### config.mk
export PLATFORM = asap7
export DESIGN_NAME = alu_request_arbiter
export DESIGN_NICKNAME = d
export VERILOG_FILES = /design/src/rtl/alu_request_arbiter.sv
export SDC_FILE = /design/constraint.sdc
export NUM_CORES = 1
export LEC_CHECK = 0
export BUFFER_PORTS_ARGS = -buffer_cell BUFx2_ASAP7_75t_R
export CAP_MARGIN = 25
export CORE_MARGIN = 3
export CORE_UTILIZATION = 30
export CORNER = WC
export CTS_CLUSTER_DIAMETER = 5
export CTS_CLUSTER_SIZE = 16
export DETAILED_ROUTE_END_ITERATION = 10
export GPL_TIMING_DRIVEN = 0
export PLACE_DENSITY_LB_ADDON = 0.15
export SLEW_MARGIN = 40
export SYNTH_ARGS = -nofsm -noshare
export SYNTH_HDL_FRONTEND = slang
export SYNTH_SLANG_ARGS = --single-unit
### constraint.sdc
# times in ps, capacitances in fF
create_clock -name clk -period 427 [get_ports clk]
set_input_delay 42.7 -clock clk [delete_from_list [all_inputs] [get_ports clk]]
set_output_delay 42.7 -clock clk [all_outputs]
set_load 5 [all_outputs]
### src/rtl/alu_request_arbiter.sv
// Round-robin arbiter/sequencer for the shared clock/calendar ALU.
// Grants one of three requesters, holds it for ALU_LAT cycles, then pulses done.
module alu_request_arbiter #(
    parameter int ALU_LAT = 2,
    parameter int OP_W    = 2
) (
    input  logic              clk,
    input  logic              rst,
    input  logic [2:0]        req,
    input  logic [3*OP_W-1:0] op_in,
    output logic [2:0]        pla,
    output logic [OP_W-1:0]   S,
    output logic [1:0]        grant_id,
    output logic              busy,
    output logic [2:0]        done
);

    typedef enum logic [1:0] {
        IDLE    = 2'd0,
        GRANT   = 2'd1,
        RELEASE = 2'd2
    } state_t;

    localparam logic [3:0] LAT_LOAD = 4'(ALU_LAT - 1);

    state_t            state_q, state_d;
    logic [3:0]        cnt_q, cnt_d;
    logic [1:0]        last_q, last_d;
    logic [2:0]        pla_q, pla_d;
    logic [OP_W-1:0]   s_q, s_d;
    logic [1:0]        gid_q, gid_d;
    logic              busy_q, busy_d;
    logic [2:0]        done_q, done_d;

    logic [OP_W-1:0]   op_arr [3];
    logic [1:0]        pick;
    logic              pick_valid;
    logic [OP_W-1:0]   pick_op;

    genvar gi;
    generate
        for (gi = 0; gi < 3; gi++) begin : g_op_split
            assign op_arr[gi] = op_in[gi*OP_W +: OP_W];
        end
    endgenerate

    // Search order is last+1, last+2, last+3 (mod 3); first asserted request wins.
    always_comb begin
        int idx;
        pick       = 2'd0;
        pick_valid = 1'b0;
        idx        = 0;
        for (int j = 0; j < 3; j++) begin
            idx = (int'(last_q) + 1 + j) % 3;
            if (!pick_valid && req[idx]) begin
                pick       = 2'(idx);
                pick_valid = 1'b1;
            end
        end
    end

    always_comb begin
        pick_op = '0;
        for (int k = 0; k < 3; k++) begin
            if (pick == 2'(k)) begin
                pick_op = op_arr[k];
            end
        end
    end

    always_comb begin
        state_d = state_q;
        cnt_d   = cnt_q;
        last_d  = last_q;
        pla_d   = pla_q;
        s_d     = s_q;
        gid_d   = gid_q;
        busy_d  = busy_q;
        done_d  = 3'b000;
        case (state_q)
            IDLE: begin
                pla_d  = 3'b000;
                s_d    = '0;
                gid_d  = 2'd0;
                busy_d = 1'b0;
                if (pick_valid) begin
                    pla_d   = 3'b001 << pick;
                    s_d     = pick_op;
                    gid_d   = pick;
                    busy_d  = 1'b1;
                    cnt_d   = LAT_LOAD;
                    state_d = GRANT;
                end
            end
            GRANT: begin
                // Op code was captured at grant time; op_in is ignored here.
                if (cnt_q != 4'd0) begin
                    cnt_d = cnt_q - 4'd1;
                end else begin
                    done_d  = pla_q;
                    last_d  = gid_q;
                    pla_d   = 3'b000;
                    s_d     = '0;
                    gid_d   = 2'd0;
                    busy_d  = 1'b0;
                    state_d = RELEASE;
                end
            end
            RELEASE: begin
                state_d = IDLE;
            end
            default: begin
                state_d = IDLE;
                pla_d   = 3'b000;
                s_d     = '0;
                gid_d   = 2'd0;
                busy_d  = 1'b0;
            end
        endcase
    end

    always_ff @(posedge clk) begin
        if (rst) begin
            state_q <= IDLE;
            cnt_q   <= 4'd0;
            last_q  <= 2'd2;
            pla_q   <= 3'b000;
            s_q     <= '0;
            gid_q   <= 2'd0;
            busy_q  <= 1'b0;
            done_q  <= 3'b000;
        end else begin
            state_q <= state_d;
            cnt_q   <= cnt_d;
            last_q  <= last_d;
            pla_q   <= pla_d;
            s_q     <= s_d;
            gid_q   <= gid_d;
            busy_q  <= busy_d;
            done_q  <= done_d;
        end
    end

    assign pla      = pla_q;
    assign S        = s_q;
    assign grant_id = gid_q;
    assign busy     = busy_q;
    assign done     = done_q;

endmodule

# Yosys cells after proc, flatten, opt, wreduce, memory -nomap -nowiden
# Cells that the tools add are included.
[word_totals] regBits=19 inputBits=11 out_inout_bits=11 word_cells=77
[classes] n_addsub=4 div=3 n_lt_le_gt_ge=3 eq_ne=7 shifts=1 muxes=35 n_bitwise=3 n_reduce_logical=13
[op_table] operator="$lt 32x4->1 const B" count=3
[op_table] operator="$mod 32x3->32 const B" count=3
[op_table] operator="$add 32x2->32 const B" count=1
[op_table] operator="$mux 2" count=11
[op_table] operator="$pmux 2 s3" count=2
[op_table] operator="$mux 1" count=11
[op_table] operator="$pmux 3 s3" count=1
[op_table] operator="$mux 4" count=2
[op_table] operator="$pmux 4 s2" count=1
[op_table] operator="$bmux 1 s2" count=3
[op_table] operator="$mux 3" count=2
[op_table] operator="$ne 2x2->1 const B" count=3
[op_table] operator="$reduce_and 2->1" count=3
[op_table] operator="$add 3x2->4 const B" count=1
[op_table] operator="$eq 2x1->1 const B" count=2
[op_table] operator="$eq 2x2->1 const B" count=2
[op_table] operator="$logic_not 2->1" count=2
[op_table] operator="$pmux 2 s2" count=1
[op_table] operator="$reduce_bool 4->1" count=1
[op_table] operator="$sub 4x1->4 const B" count=1
[op_table] operator="$add 2x1->3 const B" count=1
[op_table] operator="$not 1->1" count=3
[op_table] operator="$pmux 1 s3" count=1
[op_table] operator="$reduce_and 3->1" count=1
[op_table] operator="other kinds (5)" count=7

# Depth between registers and ports, before layout
# Gate-level depths: netlist of the first run.
[logic_depth] word_depth=18 ltp_mapped=6 ltp_nobuf=5

# Worst setup path after synthesis of the first run
# Ideal clock, no wire load.
[synth_path] path_type="reg2reg" startpoint="register cnt_q[0]" endpoint="register s_q[0] (netlist: S[0])" setup_ps=28.3 t_arrival_ps=304.5 required_time_ps=398.7 path_slack_ps=94.2 path_stages_with_launch=6 n_path_buf=0 cell_sequence="DFFHQNx1 > AND4x1 > OR3x2 > OAI21x1 > AO32x1 > OA21x2"
[synth_between] elab_chain_cells=3
[synth_rtl] element="from (decl)" line="27" text="logic [3:0] cnt_q, cnt_d;"
[synth_rtl] element="from (signal assigned)" line="134" text="cnt_q <= cnt_d;"
[synth_rtl] element="$reduce_bool 4->1" line="97" text="if (cnt_q != 4'd0) begin"
[synth_rtl] element="$ne 2x2->1 (no line)"
[synth_rtl] element="$reduce_and 2->1 (no line)"
[synth_rtl] element="to (signal assigned)" line="128" text="s_q <= '0;"
[synth_rtl] element="to (signal assigned)" line="137" text="s_q <= s_d;"
[synth_rtl] element="to (decl)" line="30" text="logic [OP_W-1:0] s_q, s_d;"
# No other way between the ends.
# A chain may end at the register's enable or synchronous reset.

# Worst setup path in the final report of the first run
# Ends and elaborated chain as after synthesis.

==> flow_summary.yaml, run 1 <==
floorplanning:
  die_x_um: 12.40
  die_h_um: 12.40
  die_area_um2: 153.9
  ios: 22
  initial_utilization_pct: 32.51
  row_count: 22
  coreArea_um2: 37.85
placement:
  gp_congestion: 0.4605
  portBuffers: 21
  postPlaceCellArea_um2: 15.12
  place.detailed.hpwl_um: 211.5
clocking:
  cts_setup_buffers: 0
  cts_sinks: 17
  postCtsHoldBufs: 1
  cts_tree: "built"
  cts.clk_slew.worst_paths_ps: 47
  clock_latency_ps: 68
  max-clock-path-buffers: 2
  ctsResizeCount: 0
  ctsHtreeMaxLevel: 1
  root_buffer: "BUFx2"
  cts_inserted_buffers: 3
setup_path:
  cpMaxStageDelayCell: "DFFHQNx1"
  path_class: "register to register"
  crit_path_max_fanout: 6
  required_ps: 478
  worstSetupStartpoint: "cnt_q[0]$_SDFFE_PP0P_"
  timing.rr.start: "cnt_q[0]$_SDFFE_PP0P_"
  cp_num_buf_inv: 0
  crit_chain: "AND4x1 -> OR3x2 -> OAI21x1 -> AO32x1 -> OA21x2"
  end_kind: "register"
  cp.arrival_ps: 404
  worst_path_largest_cell_delay_ps: 115
  worstSetupStartpointType: "register"
  crit_family: "simple AND/OR/NAND/NOR gates"
yosys:
  syn-num-nets: 113
  ys_types: 24
  yosysTopAreaCellShare_pct: 40.28
  synth-seq-cells: 17
  avgSynthCellArea_um2: 0.1206
  yosys.area.top_type: "DFFHQNx1"
  syn_area_um2: 12.31
  ys.warnings.count: 1
  syn_inst: 102
  ys_seq_area_share_pct: 40.28
  synth_area_leaders: "DFFHQNx1, INVx1, NAND2x1"
cells_and_area:
  drive_above_1_share_pct: 42.19
  finalCoreUtilization_pct: 41.26
  diodes: 0
  fin_nets: 140
  layout.cells.most_common: "BUFx2"
  areaGrowthSynthToFinish_pct: 26.89
  finalInstanceArea_um2: 15.62
  final_cell_mix: "BUFx2, INVx1, DFFHQNx1"
  fillers: 230
sta:
  fin_crit_sh_pct: 82.83
  rsz0062_at_grt: "no"
  max_freq_mhz: 2827
  fin_worst_skew_ps: 7.287
  finalMaxSlewViolations: 0
  max-slew-margin-rel_pct: 71.05
  finalCriticalPeriod_ps: 353.7
  tightestPinTransition_ps: 92.65
  hold_viol_final: 0
  setup_viol: 0
  tns_ps: 0
  fin_hold_ws_ps: 22.23
power_and_ir_drop:
  power_density_nw_per_um2: 6389
  p_sw_share_pct: 30.58
  power_frac_clock_pct: 25.8
  p_comb_share_pct: 30.0
  p_leak_nw: 187.1
  seqPwrFrac_pct: 44.2
  intPower_mw: 0.06907
  p_switching_mw: 0.03051
  ir_worst_vdd_v: 0.001631
drt:
  viasPerCell: 5.209
  vias: 896
  route.detailed.drc: 0
  routedWlPerCell_um: 1.506
  first_pass_iters: 2
  routed_wl_um: 259
  ant_nets: 0
  drtIter0Drc: 53
global_route:
  grt_max_degree: 11
  grt-ovfl-total: 0
  grt_pass1_wl_um: 418
  grt_usage_pct: 2.153
  first_global_vias: 917
min_path:
  min_from: "rst"
  hold_class: "primary input to register"
outcome:
  status: "complete, no violations"
job:
  cap_violations: 0
## Yosys cell counts
cell       n
INVx1     21
DFFHQNx1  17
NAND2x1    9
AND2x2     8
AND3x1     7
AO21x1     4
BUFx2      4
OA21x2     4
OAI22x1    4
AO32x1     3
NOR2x1     3
OA211x2    3
AND4x1     2
BUFx3      2
OR2x2      2
AND2x4     1
AO221x1    1
AOI211x1   1
BUFx6f     1
OA22x2     1
OAI21x1    1
OR3x1      1
OR3x2      1
OR4x2      1
## sequential cells by signal, summed over array words and instances (netlist names)
| register | flops |
|---|---|
| last_q | 2 |
| cnt_q | 4 |
| state_q | 2 |
| done | 3 |
| grant_id | 1 |
| pla | 2 |
| busy | 1 |
| S | 2 |
## per-layer routing
metal	wire length, µm	vias up	global-route usage, %
M1	-	383	-
M2	107	457	4.434
M3	98	39	3.447
M4	19	17	1.124
M5	34	0	1.729
M6	0	0	0
M7	0	-	0
## area by class of cell
cell class | count | area, µm² | share of cell area [%]
Buffer | 7 | 0.6124 | 3.922
Clock buffer | 4 | 0.4228 | 2.708
Multi-Input combinational cell | 57 | 5.817 | 37.25
Timing Repair Buffer | 22 | 1.604 | 10.27
Tap cell | 44 | 1.283 | 8.217
Sequential cell | 17 | 4.957 | 31.75
Inverter | 21 | 0.9185 | 5.882
## per-stage QoR
stage / power, mW / std cells / setup WS [ps]
final: 0.09976 / 172 / 73.30
after global routing: 0.1038 / 172 / 57.07
after CTS: 0.1008 / 172 / 68.28
after detailed placement: 0.07598 / 167 / 72.79
after global placement: 0.07573 / 167 / 74.42
after floorplan: 0.06985 / 102 / 94.23
## path summary, 6_finish.rpt
| kind | end | slack (ps) | cells past startpoint |
|---|---|---|---|
| setup / recovery | S[0]$_SDFFE_PP0P_ | 73 | 5 |
| hold / removal | cnt_q[0]$_SDFFE_PP0P_ | 22 | 3 |
| setup reg to reg | S[0]$_SDFFE_PP0P_ | 73 | 5 |
| hold reg to reg | done[0]$_SDFF_PP0_ | 90 | 2 |
## cell families (layout without fill, tap and decap cells)
group,count (synthesis),count (layout),share of synthesized area (%)
AO/OA/AOI/OAI,22,22,21.33
flip-flops,17,17,40.28
AND/OR/NAND/NOR,35,35,25.95
buffers and inverters,28,54,12.44
## power by group through the flow
stage	clock, mW	sequential (mW)	combinational [mW]
floorplan	0	0.0454	0.0245
global placement	0	0.0457	0.0300
detailed placement	0	0.0458	0.0302
CTS	0.0262	0.0441	0.0305
global route	0.0275	0.0444	0.0320
finish	0.0257	0.0441	0.0299
## worst register-to-register path, delay by kind of cell, from the launching register on
kind	cells	stage delay [ps]
AO/OA/AOI/OAI	3	107
flip-flops	1	115
AND/OR/NAND/NOR	2	116
Power figures use the tool's default switching activity.
==> run 2: changes to the inputs <==
Settings changed: ABC_AREA set to 1.
Clock period 427 ps to 300 ps, I/O delays scaled along.
==> run 2 against run 1 <==
  * The run now ends with negative setup slack unresolved
  * Largest cell class unchanged
  * Global-route usage is 0.12 points higher
  * Non-clock buffer count is 15 higher
  * Sequential share of layout area is 7.5 points lower
  * Critical path depth is 3 higher
  * Total power is 84% higher
  * Highest routed layer unchanged
  * Maximum frequency is 16% lower
  * Worst setup slack worse by 190 ps
==> flow_summary.yaml, run 2 <==
outcome:
  status: "finished, violations left"
  violations: "negative setup slack"
setup_path:
  cpMaxStageDelayCell: "DFFHQNx2"
  rr_worst_depth: 8
  crit_family: "simple AND/OR/NAND/NOR gates"
  cp_num_buf_inv: 1
  worst_path_largest_cell_delay_ps: 130
  required_ps: 345
  cp.arrival_ps: 466
  timing.rr.start: "last_q[0]$_SDFFE_PP0P_"
  crit_chain: "NAND2x1 -> AOI21x1 -> NOR2x2 -> BUFx3 -> AO31x2 -> NOR2x2 -> OR3x1 -> AOI21x1"
  regToRegSetupSlack_ps: -121
  r2r_end: "pla[2]$_SDFFE_PP0P_"
  crit_path_max_fanout: 5
  path_class: "register to register"
  worstSetupStartpointType: "register"
  end_kind: "register"
drt:
  wl_m4_um: 39
  routedWlPerCell_um: 1.445
  drtIter0Drc: 6
  route.detailed.drc: 0
  route.m3.wl_um: 123
  viasPerCell: 4.922
  first_pass_iters: 2
  vias: 1073
  routed_wl_um: 315
  ant_nets: 0
  drt-m2-wl_um: 126
clocking:
  max-clock-path-buffers: 2
  root_buffer: "BUFx2"
  cts.clk_slew.worst_paths_ps: 47
  cts_tree: "built"
  cts_sinks: 17
  clock_latency_ps: 66
  ctsHtreeMaxLevel: 1
  cts_inserted_buffers: 3
yosys:
  synthArstFlopShare_pct: 0
  syn_inst: 125
  ys_top_cells_by_count: "INVx1, DFFHQNx1, NAND2x1"
  ys.warnings.count: 1
  synth-seq-cells: 17
  yosysTopAreaCellShare_pct: 32.47
  synth_area_leaders: "DFFHQNx1, NAND2x1, INVx1"
  syn_area_um2: 15.27
  ys_seq_area_share_pct: 32.47
  ys_types: 24
  avgSynthCellArea_um2: 0.1221
  syn-num-nets: 136
  yosys.cell_count.top_type: "INVx1"
  synth_flop_cell: "DFFHQNx1"
  yosys.area.top_type: "DFFHQNx1"
floorplanning:
  die_area_um2: 172.5
  die_h_um: 13.13
  die_x_um: 13.13
  initial_utilization_pct: 31.97
  ios: 22
  coreArea_um2: 47.75
  row_count: 25
placement:
  place.detailed.hpwl_um: 255.3
  portBuffers: 20
  gp_congestion: 0.4789
  postPlaceCellArea_um2: 18.24
power_and_ir_drop:
  power_frac_clock_pct: 14.7
  p_leak_nw: 252.0
  power_density_nw_per_um2: 8962
  p_comb_share_pct: 49.7
  seqPwrFrac_pct: 35.6
  p_switching_mw: 0.06772
  power_mw: 0.1840
  p_sw_share_pct: 36.81
  intPower_mw: 0.1160
  ir_worst_vdd_v: 0.001970
sta:
  fin_worst_skew_ps: 5.640
  tightestPinTransition_ps: 104.9
  setup_viol: 13
  finalCriticalPeriod_ps: 420.8
  fin_ws_ps: -120.8
  max-slew-margin-rel_pct: 67.22
  rsz0062_at_grt: "yes"
  finalMaxSlewViolations: 0
  max_freq_mhz: 2377
  hold_viol_final: 0
  tns_ps: -752.1
  fin_crit_sh_pct: 140.3
global_route:
  first_global_vias: 1066
  grt_usage_pct: 2.272
  grt_max_degree: 10
  grt_pass1_wl_um: 500
  grt-ovfl-total: 0
job:
  cap_violations: 0
cells_and_area:
  final_cell_mix: "BUFx2, INVx1, DFFHQNx1"
  finalCoreUtilization_pct: 42.99
  areaGrowthSynthToFinish_pct: 34.48
  top_register: "cnt_q"
  diodes: 0
  finalInstanceArea_um2: 20.53
  largest_reg_flops: 4
  layout.cells.most_common: "BUFx2"
  drive_above_1_share_pct: 44.05
  fin_nets: 180
min_path:
  min_path_cells: 5
  min_from: "op_in[3]"
  hold_class: "primary input to register"
  min_to: "S[1]$_SDFFE_PP0P_"
==> run 2: worst max path at each step <==
stage	end	cells past startpoint	slack, ps	start
floorplan	pla[0]$_SDFFE_PP0P_	10	-101	last_q[0]$_SDFFE_PP0P_
global placement	pla[0]$_SDFFE_PP0P_	10	-119	last_q[0]$_SDFFE_PP0P_
detailed placement	pla[0]$_SDFFE_PP0P_	10	-123	last_q[0]$_SDFFE_PP0P_
CTS	S[1]$_SDFFE_PP0P_	12	-127	last_q[0]$_SDFFE_PP0P_
global route	pla[2]$_SDFFE_PP0P_	8	-137	last_q[0]$_SDFFE_PP0P_
finish	pla[2]$_SDFFE_PP0P_	8	-121	last_q[0]$_SDFFE_PP0P_
==> run 2: worst register-to-register path, stage delays in order, from the launching register on <==
cell,delay (ps)
DFFHQNx2,130
NAND2x1,47
AOI21x1,34
NOR2x2,22
BUFx3,29
AO31x2,41
NOR2x2,28
OR3x1,52
AOI21x1,18
==> run 2: layout make-up <==
cell class | instances | area, µm²
tap | 50 | 1.458
fill | 253 | 27.22
inverter | 26 | 1.312
buffer | 4 | 0.4811
clock buffer | 4 | 0.2916
sequential | 17 | 4.972
timing repair buffer | 40 | 3.149
multi-input combinational | 77 | 8.865
==> run 2: what timing repair did <==
item                                    4_1_cts  5_1_grt
endpoints found under the setup margin       12       15
hold buffers                                  2        1
setup buffers                                10        7
resized for setup                             5        4
pin swaps                                    15        8
hold endpoints to repair                      2        1
==> run 2: metal layers <==
layer / vias up / track usage (%) / part of all wire, %
M1: 475 / - / -
M2: 553 / 4.334 / 40
M3: 34 / 3.673 / 39
M4: 11 / 1.978 / 12
M5: 0 / 1.326 / 8.3
M6: 0 / 0 / 0
M7: - / 0 / 0
==> run 2: cells by family (layout without fill, tap and decap cells) <==
| logic type | count (synthesis) | in the layout | synth area share [%] |
|---|---|---|---|
| AO/OA/AOI/OAI | 23 | 23 | 17.00 |
| buffers and inverters | 31 | 74 | 11.94 |
| flip-flops | 17 | 17 | 32.47 |
| AND/OR/NAND/NOR | 54 | 54 | 38.59 |
==> run 2: metrics by stage <==
step,hold slack [ps],std cells,worst slack [ps]
5_1_grt,11.03,218,-137.2
3_5_place_dp,78.60,195,-122.5
3_3_place_gp,78.29,195,-119.3
6_report,13.81,218,-120.8
2_1_floorplan,47.82,125,-100.8
4_1_cts,0.8465,210,-126.6
==> run 2: power by group through the flow <==
| stage | registers (mW) | logic, mW | clock network (mW) |
|---|---|---|---|
| after floorplan | 0.0677 | 0.0620 | 0 |
| after global placement | 0.0679 | 0.0733 | 0 |
| after detailed placement | 0.0679 | 0.0738 | 0 |
| after CTS | 0.0654 | 0.0841 | 0.0275 |
| after global routing | 0.0658 | 0.0969 | 0.0294 |
| final | 0.0655 | 0.0915 | 0.0270 |
==> run 3: changes to the inputs <==
Settings changed: ABC_AREA 1 to not set, CORE_UTILIZATION 30 to 40, REMOVE_ABC_BUFFERS set to 1.
==> run 3 against run 2 <==
  * The flow still finishes with violations (negative setup slack)
  * Total power shrank 25%
  * Via count decreased by 11%
  * Sequential cell count did not move
  * Hold slack got worse by 2.6 ps
  * Wire length decreased by 16%
  * Cell count fell by 21%
  * Combinational power shrank 47%
  * Sequential share of layout area rose by 6.4 points
  * Global-route usage rose by 0.26 points
  * Critical endpoint is now S[1]$_SDFFE_PP0P_
  * Largest cell class unchanged
==> flow_summary.yaml, run 3 (synthesized netlist as in run 1, its figures left out) <==
sta:
  fin_crit_sh_pct: 103.8
  rsz0062_at_grt: "yes"
  fin_worst_skew_ps: 5.594
  setup_viol: 9
  tightestPinTransition_ps: 128.0
  fin_ws_ps: -11.46
  finalMaxSlewViolations: 0
  finalCriticalPeriod_ps: 311.5
  max_freq_mhz: 3211
  fin_hold_ws_ps: 11.23
  tns_ps: -55.93
  max-slew-margin-rel_pct: 59.99
  hold_viol_final: 0
cells_and_area:
  top_register: "cnt_q"
  final_cell_mix: "BUFx2, INVx1, DFFHQNx1"
  largest_reg_flops: 4
  finalInstanceArea_um2: 16.17
  drive_above_1_share_pct: 48.89
  fin_nets: 147
  finalCoreUtilization_pct: 57.22
  layout.cells.most_common: "BUFx2"
  areaGrowthSynthToFinish_pct: 31.39
  fillers: 160
  diodes: 0
power_and_ir_drop:
  p_leak_nw: 200.5
  power_mw: 0.1373
  ir_worst_vdd_v: 0.004245
  power_density_nw_per_um2: 8492
clocking:
  cts_tree: "built"
  root_buffer: "BUFx2"
  cts_inserted_buffers: 3
  cts_sinks: 17
  clock_latency_ps: 66
  max-clock-path-buffers: 2
  cts.clk_slew.worst_paths_ps: 47
  ctsHtreeMaxLevel: 1
global_route:
  grt_pass1_wl_um: 437
  grt_max_degree: 13
  first_global_vias: 955
  grt_usage_pct: 2.536
  grt-ovfl-total: 0
floorplanning:
  coreArea_um2: 28.26
  die_x_um: 11.55
  row_count: 19
  die_h_um: 11.55
  die_area_um2: 133.3
  ios: 22
  initial_utilization_pct: 43.55
setup_path:
  crit_chain: "OA211x2 -> AND2x2 -> AO32x1 -> OA21x2"
  cp_num_buf_inv: 0
  required_ps: 366
  crit_family: "compound AO/OA/AOI/OAI gates"
  crit_path_max_fanout: 8
  cpMaxStageDelayCell: "DFFHQNx1"
  path_class: "register to register"
  worstSetupStartpointType: "register"
  end_kind: "register"
  cp.arrival_ps: 377
  worst_path_largest_cell_delay_ps: 99
drt:
  vias: 954
  viasPerCell: 5.514
  ant_nets: 0
  drtIter0Drc: 43
  routedWlPerCell_um: 1.538
  route.detailed.drc: 0
  routed_wl_um: 266
  first_pass_iters: 3
placement:
  postPlaceCellArea_um2: 14.33
  gp_congestion: 0.4555
  portBuffers: 21
  place.detailed.hpwl_um: 199.3
outcome:
  violations: "negative setup slack"
  status: "finished, violations left"
min_path:
  hold_class: "primary input to register"
job:
  cap_violations: 0
## run 3: changes by cell type in the layout (fill, tap and decap cells not counted), moves of 5 or more
cell and delta:
AOI21x1 -8, NAND2x1 -5, BUFx2 -5, NOR2x1 -5
OAI21x1 -5
## run 3: worst min-delay path, stage by stage
cell	delay [ps]
BUFx2	19
BUFx2	35
AOI211x1	20
## run 3: worst paths after layout
check / startpoint / end / slack (ps) / depth (start not counted)
max: state_q[0]$_SDFFE_PP0P_ / S[1]$_SDFFE_PP0P_ / -11 / 4
min: rst / cnt_q[0]$_SDFFE_PP0P_ / 11 / 3
max reg2reg: state_q[0]$_SDFFE_PP0P_ / S[1]$_SDFFE_PP0P_ / -11 / 4
min reg2reg: pla[0]$_SDFFE_PP0P_ / done[0]$_SDFF_PP0_ / 92 / 2
## run 3: layer usage
| layer | vias to the layer above | routed length (µm) | global-route usage, % |
|---|---|---|---|
| M1 | 397 | - | - |
| M2 | 482 | 94 | 4.641 |
| M3 | 59 | 113 | 4.419 |
| M4 | 16 | 32 | 1.764 |
| M5 | 0 | 26 | 1.779 |
| M6 | 0 | 0 | 0 |
| M7 | - | 0 | 0 |
## run 3: metrics by stage
step                worst slack (ps)  cells
global placement              -50.75    154
finish                        -11.46    173
CTS                           -22.99    170
detailed placement            -51.50    154
floorplan                     -33.18     95
global route                  -18.12    173
## run 3: area by class of cell
type                            instances  area (µm²)  area share (%)
Clock buffer                            4      0.2916           1.803
Multi-Input combinational cell         57       5.978           36.97
Timing Repair Buffer                   36       2.887           17.85
Sequential cell                        17       4.957           30.66
Tap cell                               38       1.108           6.853
Inverter                               21      0.9477           5.861
## run 3: timing repair
item / in CTS / in global routing
gates resized for setup: 7 / 4
pin swaps: 6 / 10
setup buffers: 11 / 3
setup endpoints to repair: 17 / 11
hold buffers: 1 / 0
cloned: 0 / 0
endpoints found under the hold margin: 3 / 0
## run 3: report_power, final
group / switching [mW] / internal (mW) / total (mW)
sequential: 0.00237 / 0.0592 / 0.0616
combinational: 0.0248 / 0.0237 / 0.0487
clock: 0.0164 / 0.0106 / 0.0270
total: 0.0436 / 0.0935 / 0.137
